===== src/rtl/oka_clmul_seq.sv =====
// oka_clmul_seq: multi-cycle overlap-free Karatsuba carry-less multiplier.
// One shared H x H carry-less core is time-multiplexed over three states
// (z0, z2, z1), then the sub-products are combined and optionally XOR-folded
// into a running accumulator for GHASH-style chains. Valid/ready on both sides.
module oka_clmul_seq #(
   parameter int WIDTH = 64
) (
   input  logic                 clk,
   input  logic                 rst_n,
   input  logic                 in_valid,
   output logic                 in_ready,
   input  logic [WIDTH-1:0]     a,
   input  logic [WIDTH-1:0]     b,
   input  logic                 acc_mode,
   input  logic                 acc_clr,
   output logic                 out_valid,
   input  logic                 out_ready,
   output logic [2*WIDTH-2:0]   y,
   output logic                 busy
);

   localparam int H  = WIDTH / 2;
   localparam int ZW = 2 * H - 1;
   localparam int P  = 2 * WIDTH - 1;

   localparam logic [2:0] S_IDLE = 3'd0;
   localparam logic [2:0] S_MUL0 = 3'd1;
   localparam logic [2:0] S_MUL1 = 3'd2;
   localparam logic [2:0] S_MUL2 = 3'd3;
   localparam logic [2:0] S_DONE = 3'd4;

   logic [2:0]       state_q, state_d;
   logic [WIDTH-1:0] a_q, b_q;
   logic             acc_mode_q, acc_clr_q;
   logic [ZW-1:0]    z0_q, z2_q;
   logic [P-1:0]     acc_q, y_q;

   logic             accept;
   logic [H-1:0]     core_x, core_y;
   logic [ZW-1:0]    core_z;
   logic [P-1:0]     prod, acc_base, y_d;

   // Shift-and-XOR carry-less product of two H-bit polynomials.
   function automatic logic [ZW-1:0] clmul_h(input logic [H-1:0] xv, input logic [H-1:0] yv);
      logic [ZW-1:0] r;
      r = '0;
      for (int i = 0; i < H; i++) begin
         if (yv[i]) r = r ^ (ZW'(xv) << i);
      end
      return r;
   endfunction

   assign in_ready  = (state_q == S_IDLE) | ((state_q == S_DONE) & out_ready);
   assign accept    = in_valid & in_ready;
   assign out_valid = (state_q == S_DONE);
   assign busy      = (state_q != S_IDLE);
   assign y         = y_q;

   // Sequencer: three core passes, then hold the result until it is taken.
   always_comb begin
      state_d = state_q;
      case (state_q)
         S_IDLE: if (accept) state_d = S_MUL0;
         S_MUL0: state_d = S_MUL1;
         S_MUL1: state_d = S_MUL2;
         S_MUL2: state_d = S_DONE;
         S_DONE: if (out_ready) state_d = in_valid ? S_MUL0 : S_IDLE;
         default: state_d = S_IDLE;
      endcase
   end

   // Steer the shared core: low halves, high halves, then the folded halves.
   always_comb begin
      core_x = a_q[H-1:0];
      core_y = b_q[H-1:0];
      case (state_q)
         S_MUL1: begin
            core_x = a_q[WIDTH-1:H];
            core_y = b_q[WIDTH-1:H];
         end
         S_MUL2: begin
            core_x = a_q[H-1:0] ^ a_q[WIDTH-1:H];
            core_y = b_q[H-1:0] ^ b_q[WIDTH-1:H];
         end
         default: ;
      endcase
      core_z = clmul_h(core_x, core_y);
   end

   // Karatsuba recombination (core_z is z1 in MUL2) and accumulator fold.
   always_comb begin
      prod = P'(z0_q)
           ^ (P'(core_z ^ z0_q ^ z2_q) << H)
           ^ (P'(z2_q) << WIDTH);
      acc_base = acc_clr_q ? '0 : acc_q;
      y_d      = acc_mode_q ? (prod ^ acc_base) : prod;
   end

   // State, operand latch, partial products, result and accumulator.
   always_ff @(posedge clk or negedge rst_n) begin
      if (!rst_n) begin
         state_q    <= S_IDLE;
         a_q        <= '0;
         b_q        <= '0;
         acc_mode_q <= 1'b0;
         acc_clr_q  <= 1'b0;
         z0_q       <= '0;
         z2_q       <= '0;
         y_q        <= '0;
         acc_q      <= '0;
      end else begin
         state_q <= state_d;
         if (accept) begin
            a_q        <= a;
            b_q        <= b;
            acc_mode_q <= acc_mode;
            acc_clr_q  <= acc_clr;
         end
         if (state_q == S_MUL0) z0_q <= core_z;
         if (state_q == S_MUL1) z2_q <= core_z;
         if (state_q == S_MUL2) begin
            y_q <= y_d;
            if (acc_mode_q) acc_q <= y_d;
         end
      end
   end

endmodule

===== config.mk =====
export PLATFORM = asap7
export DESIGN_NAME = oka_clmul_seq
export DESIGN_NICKNAME = d
export VERILOG_FILES = /design/src/rtl/oka_clmul_seq.sv
export SDC_FILE = /design/constraint.sdc
export NUM_CORES = 2
export LEC_CHECK = 0
export CORE_ASPECT_RATIO = 0.7
export CORE_UTILIZATION = 45
export CORNER = WC
export DETAILED_ROUTE_END_ITERATION = 16
export DONT_BUFFER_PORTS = 1
export SYNTH_ARGS = -nofsm -noshare
export SYNTH_HDL_FRONTEND = slang
export SYNTH_SLANG_ARGS = --single-unit

===== constraint.sdc =====
# times in ps, capacitances in fF
create_clock -name clk -period 900 [get_ports clk]
set_clock_uncertainty 20 [all_clocks]
set_input_delay 135 -clock clk [delete_from_list [all_inputs] [get_ports clk]]
set_output_delay 135 -clock clk [all_outputs]
set_load 5 [all_outputs]

===== asap7_excerpts/config.mk =====
# From asap7/config.mk (excerpt)
# A value set with ?= is a default, which the design's own settings replace.
export DONT_USE_CELLS          = *x1p*_ASAP7* *xp*_ASAP7*
export DONT_USE_CELLS          += SDF* ICG*
export IO_PLACER_H             ?= M4
export IO_PLACER_V             ?= M5
export PLACE_DENSITY ?= 0.60
export MIN_ROUTING_LAYER       ?= M2
export MIN_CLK_ROUTING_LAYER   ?= M4
export MAX_ROUTING_LAYER       ?= M7

===== asap7_excerpts/tech.lef =====
# From asap7/lef/asap7_tech_1x_201209.lef (excerpt)
LAYER M1
  TYPE ROUTING ;
  DIRECTION VERTICAL ;
  PITCH 0.036 ;
  WIDTH 0.018 ;
END M1
LAYER M2
  TYPE ROUTING ;
  DIRECTION HORIZONTAL ;
  WIDTH 0.018 ;
  PITCH 0.045 0.036 ;
END M2
LAYER M3
  TYPE ROUTING ;
  DIRECTION VERTICAL ;
  PITCH 0.036 ;
  WIDTH 0.018 ;
END M3
LAYER M4
  TYPE ROUTING ;
  DIRECTION HORIZONTAL ;
  PITCH 0.048 ;
  WIDTH 0.024 ;
END M4
LAYER M5
  TYPE ROUTING ;
  DIRECTION VERTICAL ;
  PITCH 0.048 ;
  WIDTH 0.024 ;
END M5
LAYER M6
  TYPE ROUTING ;
  DIRECTION HORIZONTAL ;
  PITCH 0.064 ;
  WIDTH 0.032 ;
END M6
LAYER M7
  TYPE ROUTING ;
  DIRECTION VERTICAL ;
  PITCH 0.064 ;
  WIDTH 0.032 ;
  TYPE ROUTING ;
  DIRECTION VERTICAL ;
END M7
# From asap7/lef/asap7sc7p5t_28_R_1x_220121a.lef (excerpt)
SITE asap7sc7p5t
  CLASS CORE ;
  SIZE 0.054 BY 0.270 ;
END asap7sc7p5t

===== asap7_excerpts/setRC.tcl =====
# From asap7/setRC.tcl (excerpt)
# kohm/um and fF/um, for estimates until the routed wires are extracted.
set_layer_rc -layer M2 -resistance 4.62311E-02 -capacitance 1.84542E-01
set_layer_rc -layer M3 -resistance 3.63251E-02 -capacitance 1.53955E-01
set_layer_rc -layer M4 -resistance 2.03083E-02 -capacitance 1.89434E-01
set_layer_rc -layer M5 -resistance 1.93005E-02 -capacitance 1.71593E-01
set_layer_rc -layer M6 -resistance 1.18619E-02 -capacitance 1.76146E-01
set_layer_rc -layer M7 -resistance 1.25311E-02 -capacitance 1.47030E-01
set_wire_rc -signal -resistance 3.23151E-02 -capacitance 1.73323E-01
set_wire_rc -clock -resistance 5.13971E-02 -capacitance 1.44549E-01

===== asap7_excerpts/cells.lib =====
/* Excerpt of the cell library that the flow read, with its values unchanged. It holds, for a
   selection of cell families, the type with the most total area after synthesis. Some cells of the
   worst setup path after layout are included. Some of that path's arcs have their delay table, with
   only the index points near the path's slews and loads. The other tables are samples, cut to their
   first index points. Units and nominal conditions, the same in each file, are given once. Other
   cells, attributes and tables are omitted. */
/* asap7/lib/NLDM/asap7sc7p5t_AO_RVT_SS_nldm_211120.lib.gz */
library (asap7sc7p5t_AO_RVT_SS_nldm_211120) {
  delay_model : table_lookup;
  capacitive_load_unit (1,ff);
  leakage_power_unit : "1pW";
  time_unit : "1ps";
  voltage_unit : "1V";
  nom_temperature : 100;
  nom_voltage : 0.63;
  operating_conditions (PVT_0P63V_100C) {
    process : 1;
    temperature : 100;
    voltage : 0.63;
  }
  lu_table_template (delay_template_7x7_x1) {
    variable_1 : input_net_transition;
    variable_2 : total_output_net_capacitance;
  }
  cell (AO211x2_ASAP7_75t_R) {
    area : 0.23328;
    leakage_power () {
      value : 2513.79;
    }
    pin (Y) {
      direction : output;
      function : "(A1 * A2) + (B) + (C)";
      max_capacitance : 92.16;
    }
    pin (A1) {
      direction : input;
      capacitance : 0.843544;
    }
    pin (A2) {
      direction : input;
      capacitance : 0.793978;
    }
    pin (B) {
      direction : input;
      capacitance : 0.768002;
    }
    pin (C) {
      direction : input;
      capacitance : 0.807729;
    }
  }
  cell (AOI211x1_ASAP7_75t_R) {
    area : 0.17496;
    pin (Y) {
      direction : output;
      function : "(!A1 * !B * !C) + (!A2 * !B * !C)";
      max_capacitance : 46.08;
      timing () {
        related_pin : "A2";
        timing_sense : negative_unate;
        timing_type : combinational;
        cell_fall (delay_template_7x7_x1) {
          index_1 ("10, 20, 40");
          index_2 ("1.44, 2.88");
          values ( \
            "28.7301, 41.5205", \
            "31.9977, 44.7883", \
            "38.9052, 51.6994" \
          );
        }
      }
    }
    pin (A1) {
      direction : input;
      capacitance : 0.760731;
    }
    pin (A2) {
      direction : input;
      capacitance : 0.842862;
    }
    pin (B) {
      direction : input;
      capacitance : 0.820116;
    }
    pin (C) {
      direction : input;
      capacitance : 0.904409;
    }
  }
}
/* asap7/lib/NLDM/asap7sc7p5t_INVBUF_RVT_SS_nldm_220122.lib.gz */
library (asap7sc7p5t_INVBUF_RVT_SS_nldm_211120) {
  lu_table_template (delay_template_7x7_x1) {
    variable_1 : input_net_transition;
    variable_2 : total_output_net_capacitance;
  }
  cell (BUFx2_ASAP7_75t_R) {
    area : 0.0729;
    leakage_power () {
      value : 1885.9;
    }
    pin (Y) {
      direction : output;
      function : "A";
      max_capacitance : 92.16;
    }
    pin (A) {
      direction : input;
      capacitance : 0.5065;
    }
  }
  cell (BUFx3_ASAP7_75t_R) {
    area : 0.08748;
    pin (Y) {
      direction : output;
      function : "A";
      max_capacitance : 92.16;
      timing () {
        related_pin : "A";
        timing_sense : positive_unate;
        timing_type : combinational;
        cell_fall (delay_template_7x7_x1) {
          index_1 ("40, 80");
          index_2 ("1.44, 2.88");
          values ( \
            "37.0392, 40.4033", \
            "47.6339, 51.3206" \
          );
        }
      }
    }
    pin (A) {
      direction : input;
      capacitance : 0.587707;
    }
  }
}
/* asap7/lib/NLDM/asap7sc7p5t_OA_RVT_SS_nldm_211120.lib.gz */
library (asap7sc7p5t_OA_RVT_SS_nldm_211120) {
  lu_table_template (delay_template_7x7_x1) {
    variable_1 : input_net_transition;
    variable_2 : total_output_net_capacitance;
  }
  cell (OA211x2_ASAP7_75t_R) {
    area : 0.11664;
    leakage_power () {
      value : 2244.72;
    }
    pin (Y) {
      direction : output;
      function : "(A1 * B * C) + (A2 * B * C)";
      max_capacitance : 92.16;
      timing () {
        related_pin : "A2";
        timing_sense : positive_unate;
        timing_type : combinational;
        cell_fall (delay_template_7x7_x1) {
          index_1 ("20, 40");
          index_2 ("1.44, 2.88, 5.76");
          values ( \
            "52.4528, 58.554, 68.2722", \
            "58.2497, 64.3504, 74.0541" \
          );
        }
      }
    }
    pin (A1) {
      direction : input;
      capacitance : 0.452518;
    }
    pin (A2) {
      direction : input;
      capacitance : 0.481403;
    }
    pin (B) {
      direction : input;
      capacitance : 0.364942;
    }
    pin (C) {
      direction : input;
      capacitance : 0.375156;
    }
  }
}
/* asap7/lib/NLDM/asap7sc7p5t_SEQ_RVT_SS_nldm_220123.lib */
library (asap7sc7p5t_SEQ_RVT_SS_nldm_220123) {
  lu_table_template (delay_template_7x7) {
    variable_1 : input_net_transition;
    variable_2 : total_output_net_capacitance;
  }
  power_lut_template (passive_power_template_7x1) {
    variable_1 : input_transition_time;
  }
  cell (DFFASRHQNx1_ASAP7_75t_R) {
    area : 0.37908;
    leakage_power () {
      value : 4004.39;
    }
    pin (QN) {
      direction : output;
      function : "IQN";
      max_capacitance : 46.08;
      timing () {
        related_pin : "CLK";
        timing_sense : non_unate;
        timing_type : rising_edge;
        cell_fall (delay_template_7x7) {
          index_1 ("10, 20, 40, 80");
          index_2 ("1.44, 2.88, 5.76");
          values ( \
            "91.5516, 105.75, 126.286", \
            "95.2297, 109.433, 129.978", \
            "102.134, 116.347, 136.878", \
            "113.186, 127.4, 147.952" \
          );
        }
      }
    }
    pin (CLK) {
      direction : input;
      capacitance : 0.433982;
      internal_power () {
        when : "(!D * !RESETN * !SETN * !QN)";
        rise_power (passive_power_template_7x1) {
          index_1 ("5, 10, 20");
          values ( \
            "0.212268, 0.210696, 0.208206" \
          );
        }
      }
    }
    pin (D) {
      direction : input;
      capacitance : 0.527811;
    }
    pin (RESETN) {
      direction : input;
      capacitance : 0.704025;
    }
    pin (SETN) {
      direction : input;
      capacitance : 1.02641;
    }
    ff (IQN,IQNN) {
      clear : "!SETN";
      clocked_on : "CLK";
      next_state : "!D";
      preset : "!RESETN";
    }
  }
}
/* asap7/lib/NLDM/asap7sc7p5t_SIMPLE_RVT_SS_nldm_211120.lib.gz */
library (asap7sc7p5t_SIMPLE_RVT_SS_nldm_211120) {
  lu_table_template (delay_template_7x7_x1) {
    variable_1 : input_net_transition;
    variable_2 : total_output_net_capacitance;
  }
  cell (NAND2x1_ASAP7_75t_R) {
    area : 0.08748;
    pin (Y) {
      direction : output;
      function : "(!A) + (!B)";
      max_capacitance : 46.08;
      timing () {
        related_pin : "A";
        timing_sense : negative_unate;
        timing_type : combinational;
        cell_rise (delay_template_7x7_x1) {
          index_1 ("20, 40, 80");
          index_2 ("1.44, 2.88");
          values ( \
            "25.1208, 34.5319", \
            "32.5429, 42.1174", \
            "44.0199, 56.3233" \
          );
        }
      }
    }
    pin (A) {
      direction : input;
      capacitance : 0.924899;
    }
    pin (B) {
      direction : input;
      capacitance : 0.924444;
    }
  }
  cell (OR4x1_ASAP7_75t_R) {
    area : 0.10206;
    pin (Y) {
      direction : output;
      function : "(A) + (B) + (C) + (D)";
      max_capacitance : 46.08;
      timing () {
        related_pin : "C";
        timing_sense : positive_unate;
        timing_type : combinational;
        cell_fall (delay_template_7x7_x1) {
          index_1 ("10, 20, 40");
          index_2 ("0.72, 1.44, 2.88");
          values ( \
            "56.8317, 63.1459, 73.2411", \
            "58.7006, 65.0076, 75.1061", \
            "62.1578, 68.4598, 78.5703" \
          );
        }
      }
    }
    pin (A) {
      direction : input;
      capacitance : 0.553988;
    }
    pin (B) {
      direction : input;
      capacitance : 0.50988;
    }
    pin (C) {
      direction : input;
      capacitance : 0.505853;
    }
    pin (D) {
      direction : input;
      capacitance : 0.524946;
    }
  }
  cell (XNOR2x2_ASAP7_75t_R) {
    area : 0.16038;
    leakage_power () {
      value : 3279.96;
    }
    pin (Y) {
      direction : output;
      function : "(A * B) + (!A * !B)";
      max_capacitance : 92.16;
    }
    pin (A) {
      direction : input;
      capacitance : 0.902191;
    }
    pin (B) {
      direction : input;
      capacitance : 0.858791;
    }
  }
}

Use of the excerpt's cells after synthesis.
Instances and area: DFFASRHQNx1 (number 513, area of all instances 194.468 sq um); AO211x2 (number 738, area of all instances 172.161 sq um); OA211x2 (number 1092, area of all instances 127.371 sq um); XNOR2x2 (number 402, area of all instances 64.473 sq um); BUFx2 (number 712, area of all instances 51.905 sq um); AOI211x1 (number 114, area of all instances 19.945 sq um); NAND2x1 (number 203, area of all instances 17.758 sq um); OR4x1 (number 60, area of all instances 6.124 sq um); BUFx3 (number 38, area of all instances 3.324 sq um); other types (26) (number 2027, area of all instances 209.485 sq um); all cells (number 5899, area of all instances 867.014 sq um).

Worst setup path after layout, arc by arc. Extracted parasitics: loads include the wires, and delays are computed at the effective capacitance, not at the whole load.

Kind: flip-flop to flip-flop. Launch clock arrival: 137.6 ps.

Arcs: DFFASRHQNx1 (pins CLK -> QN, edges rise -> fall, input wire delay 0.0 ps, input transition 22.7 ps, load capacitance 1.76 fF, arc delay 99.3 ps, output arrival 236.8 ps); BUFx6f (pins A -> Y, edges fall -> fall, input wire delay 0.1 ps, input transition 48.6 ps, load capacitance 14.74 fF, arc delay 46.0 ps, output arrival 282.9 ps); BUFx6f (pins A -> Y, edges fall -> fall, input wire delay 7.5 ps, input transition 42.9 ps, load capacitance 14.34 fF, arc delay 46.4 ps, output arrival 336.8 ps); NAND2x1 (pins B -> Y, edges fall -> rise, input wire delay 3.6 ps, input transition 35.7 ps, load capacitance 0.89 fF, arc delay 23.4 ps, output arrival 363.7 ps); AOI211x1 (pins A2 -> Y, edges rise -> fall, input wire delay 0.0 ps, input transition 38.4 ps, load capacitance 2.71 fF, arc delay 49.4 ps, output arrival 413.2 ps); BUFx3 (pins A -> Y, edges fall -> fall, input wire delay 0.6 ps, input transition 68.9 ps, load capacitance 2.22 fF, arc delay 46.5 ps, output arrival 460.3 ps); OR2x2 (pins B -> Y, edges fall -> fall, input wire delay 0.6 ps, input transition 17.6 ps, load capacitance 2.15 fF, arc delay 40.6 ps, output arrival 501.5 ps); BUFx6f (pins A -> Y, edges fall -> fall, input wire delay 0.2 ps, input transition 21.5 ps, load capacitance 36.39 fF, arc delay 44.8 ps, output arrival 546.5 ps); OA211x2 (pins A1 -> Y, edges fall -> fall, input wire delay 31.3 ps, input transition 120.4 ps, load capacitance 1.61 fF, arc delay 73.7 ps, output arrival 651.5 ps); OA211x2 (pins A2 -> Y, edges fall -> fall, input wire delay 0.1 ps, input transition 26.0 ps, load capacitance 1.57 fF, arc delay 54.7 ps, output arrival 706.2 ps); OR4x1 (pins C -> Y, edges fall -> fall, input wire delay 0.1 ps, input transition 24.7 ps, load capacitance 1.42 fF, arc delay 65.6 ps, output arrival 771.9 ps); OA211x2 (pins B -> Y, edges fall -> fall, input wire delay 0.1 ps, input transition 29.9 ps, load capacitance 3.06 fF, arc delay 67.6 ps, output arrival 839.7 ps); OR3x1 (pins B -> Y, edges fall -> fall, input wire delay 0.9 ps, input transition 33.2 ps, load capacitance 2.98 fF, arc delay 63.4 ps, output arrival 904.0 ps); NAND2x1 (pins A -> Y, edges fall -> rise, input wire delay 0.2 ps, input transition 42.8 ps, load capacitance 2.20 fF, arc delay 38.3 ps, output arrival 942.6 ps); OA21x2 (pins A2 -> Y, edges rise -> rise, input wire delay 0.6 ps, input transition 46.6 ps, load capacitance 0.59 fF, arc delay 39.0 ps, output arrival 982.1 ps).

Data arrival time: 982.2 ps. Data required time: 971.2 ps. Setup slack: -11.0 ps.

==> impl_metrics.json <==
{
  "period_share_pct": 101.2,
  "placed_area_sq_um": 906.0,
  "dieArea_sq_um": 2109,
  "whs_ps": 11.10,
  "path_cells": "BUFx6f -> BUFx6f -> NAND2x1 -> AOI211x1 -> BUFx3 -> OR2x2 -> BUFx6f -> OA211x2 -> OA211x2 -> OR4x1 -> OA211x2 -> OR3x1 -> NAND2x1 -> OA21x2",
  "cp.required_ps": 971,
  "yosys_warnings": 1,
  "path_delay_family": "compound AO/OA/AOI/OAI gates",
  "core_sq_um": 1911,
  "cpPeakStageDelay_ps": 99,
  "synth_seq_cells": 513,
  "violations": "slew limit, setup timing",
  "setup_violations": 22,
  "drt-wirelength-per-cell_um": 4.586,
  "slew_violations": 28,
  "arrival_ps": 982,
  "final_nets": 6717,
  "row_count": 135,
  "drtPass1Iterations": 6,
  "clk_pin_slew_worst_paths_ps": 26,
  "start_util_pct": 45.36,
  "dpl.hpwl_um": 22780,
  "status": "finished with violations",
  "period_needed_ps": 911.0,
  "clkLatencyLatePin_ps": 143,
  "cp_max_fo": 28,
  "wirelength_um": 32150,
  "place_congestion": 0.6900,
  "grt_max_degree": 165,
  "seq_area_frac_synth_pct": 22.43,
  "critPathLaunchType": "flop",
  "final_antenna_net_count": 0,
  "numCtsBuffers": 29,
  "cts_root_buf": "BUFx16f",
  "r2r_start": "state_q[0]",
  "ys.flop_type": "DFFASRHQNx1",
  "fin_area_sq_um": 948.8,
  "io_buffer_count": 0,
  "cts_tree": "done",
  "critPathBufInv": 4,
  "max_cap_viol_count": 0,
  "synth_area_per_cell_sq_um": 0.1470,
  "synthArstFlopShare_pct": 100.0,
  "tightest_slew_ps": 343.4,
  "synth_top_cell_area_share_pct": 22.43,
  "synth.most_common_cell": "OA211x2",
  "setup.worst_path.start": "state_q[0]",
  "hp-class": "input port to flop",
  "rsz0062_at_grt": "true",
  "num_antenna_cells": 0,
  "htreeDepth": 1,
  "yosys-top-cells-count": "OA211x2, AO211x2, BUFx2",
  "via_per_inst": 10.62,
  "crit_type": "flop to flop",
  "ys_types": 35,
  "fmax_ghz": 1.098,
  "die_w_um": 54.46,
  "yosysTopAreaCell": "DFFASRHQNx1",
  "ios": 264,
  "drcViolationCount": 0,
  "grt_overflow": 0,
  "hold_viol": 0,
  "grt_pass1_vias": 60400,
  "worst_path_max_delay_cell": "DFFASRHQNx1",
  "crit_path_end_kind": "flop",
  "hp-start": "acc_clr",
  "slew_headroom_pct": -7.309,
  "syn_inst": 5899,
  "synth_area_sq_um": 867.0,
  "cts.path.max_buffers": 3,
  "layout-drive-gt1-share_pct": 57.15,
  "setup_slack_ps": -10.95,
  "first_iter_violations": 2132,
  "area_delta_synth_final_pct": 9.437,
  "synthTopCellsByArea": "DFFASRHQNx1, AO211x2, OA211x2, XNOR2x2, BUFx2",
  "grt_pass1_wl_um": 42990,
  "clock-sinks": 513,
  "die_height_um": 38.72,
  "grt_usage_pct": 17.26,
  "vias": 74480
}
## worst register-to-register path: cells and delay by family, from the launching register on
| family | cells | stage delay [ps] |
|---|---|---|
| buffers and inverters | 4 | 192 |
| AOI/OAI and AO/OA | 5 | 317 |
| DFF | 1 | 99 |
| and+or+nand+nor | 5 | 237 |
## placed cells by master (no fill, tap or decap), drive strengths merged
master and count:
DFFASRHQN 513, OA211 1092, TIEHI 513, OAI22 98, AND2 136, BUF 944, AO32 27, AOI21 92
NOR2 396, XOR2 25, NOR3 53, AO221 2, AO31 32, INV 139, CKINVDC 1, AOI221 2
OR2 164, OA21 131, AO21 385, AND4 18, OR4 60, XNOR2 402, AOI22 43, OA31 67
AND3 22, OAI21 60, OR3 101, NAND3 32, AO211 738, NAND2 203, AOI211 114
## stage by stage
stage	setup slack, ps	utilization, %	setup TNS, ps	instances
after floorplan	110.5	-	0	6411
after global placement	7.394	47.40	0	6649
after detailed placement	7.388	47.40	0	6649
after CTS	0.5607	49.27	0	6971
after global routing	-19.18	49.65	-399.5	7012
final	-10.95	49.65	-97.27	7012
## kinds of logic (layout without fill, tap and decap cells)
logic type	count (synthesis)	after routing	share of synthesized area [%]
XOR/XNOR	427	427	7.899
AND/OR/NAND/NOR	1185	1185	12.80
AO/OA/AOI/OAI	2883	2883	49.69
other	1	513	0.005045
flip-flops	513	513	22.43
buffers and inverters	890	1084	7.179
## area by class of cell
| cell class | instances | area, sq um |
|---|---|---|
| clock inverter | 8 | 0.9914 |
| tie | 513 | 22.44 |
| sequential | 513 | 194.5 |
| clock buffer | 45 | 14.70 |
| tap | 407 | 11.87 |
| timing repair buffer | 899 | 86.97 |
| multi-input combinational | 4495 | 611.6 |
| inverter | 132 | 5.832 |
| fill | 9316 | 962.4 |
## state kept, by name, summed over array words and instances, names as in the netlist
register and count:
a_q 64, b_q 64, state_q 3, acc_q 127, z0_q 63, acc_mode_q 1, z2_q 63, y 127
acc_clr_q 1
## path summary, 6_finish.rpt
kind | endpoint | slack, ps | cells past startpoint
setup / recovery | z2_q[41] | -11 | 14
hold / removal | acc_clr_q | 11 | 2
setup reg to reg | z2_q[41] | -11 | 14
hold reg to reg | z0_q[42] | 65 | 1
max in group asynchronous | acc_q[118] | 398 | 4
min in group asynchronous | z0_q[38] | 29 | 2
## metal layers
metal	up-vias	routed length [um]	share of wire [%]	track usage [%]
M5	155	1242	3.9	3.506
M2	40830	10470	33	39.34
M7	-	3	0.0093	0
M3	8914	13570	42	30.96
M1	23170	-	-	-
M6	4	259	0.81	0.6756
M4	1399	6610	21	11.16
## repair_timing
item,in CTS,in global routing
endpoints found under the setup margin,59,103
pin swaps,2,12
setup buffers,9,37
cloned,0,3
hold buffers,260,0
hold endpoints to repair,257,0
Power is not shown: default switching activity piles up to over one toggle a cycle in this logic, so the estimate is an artifact.
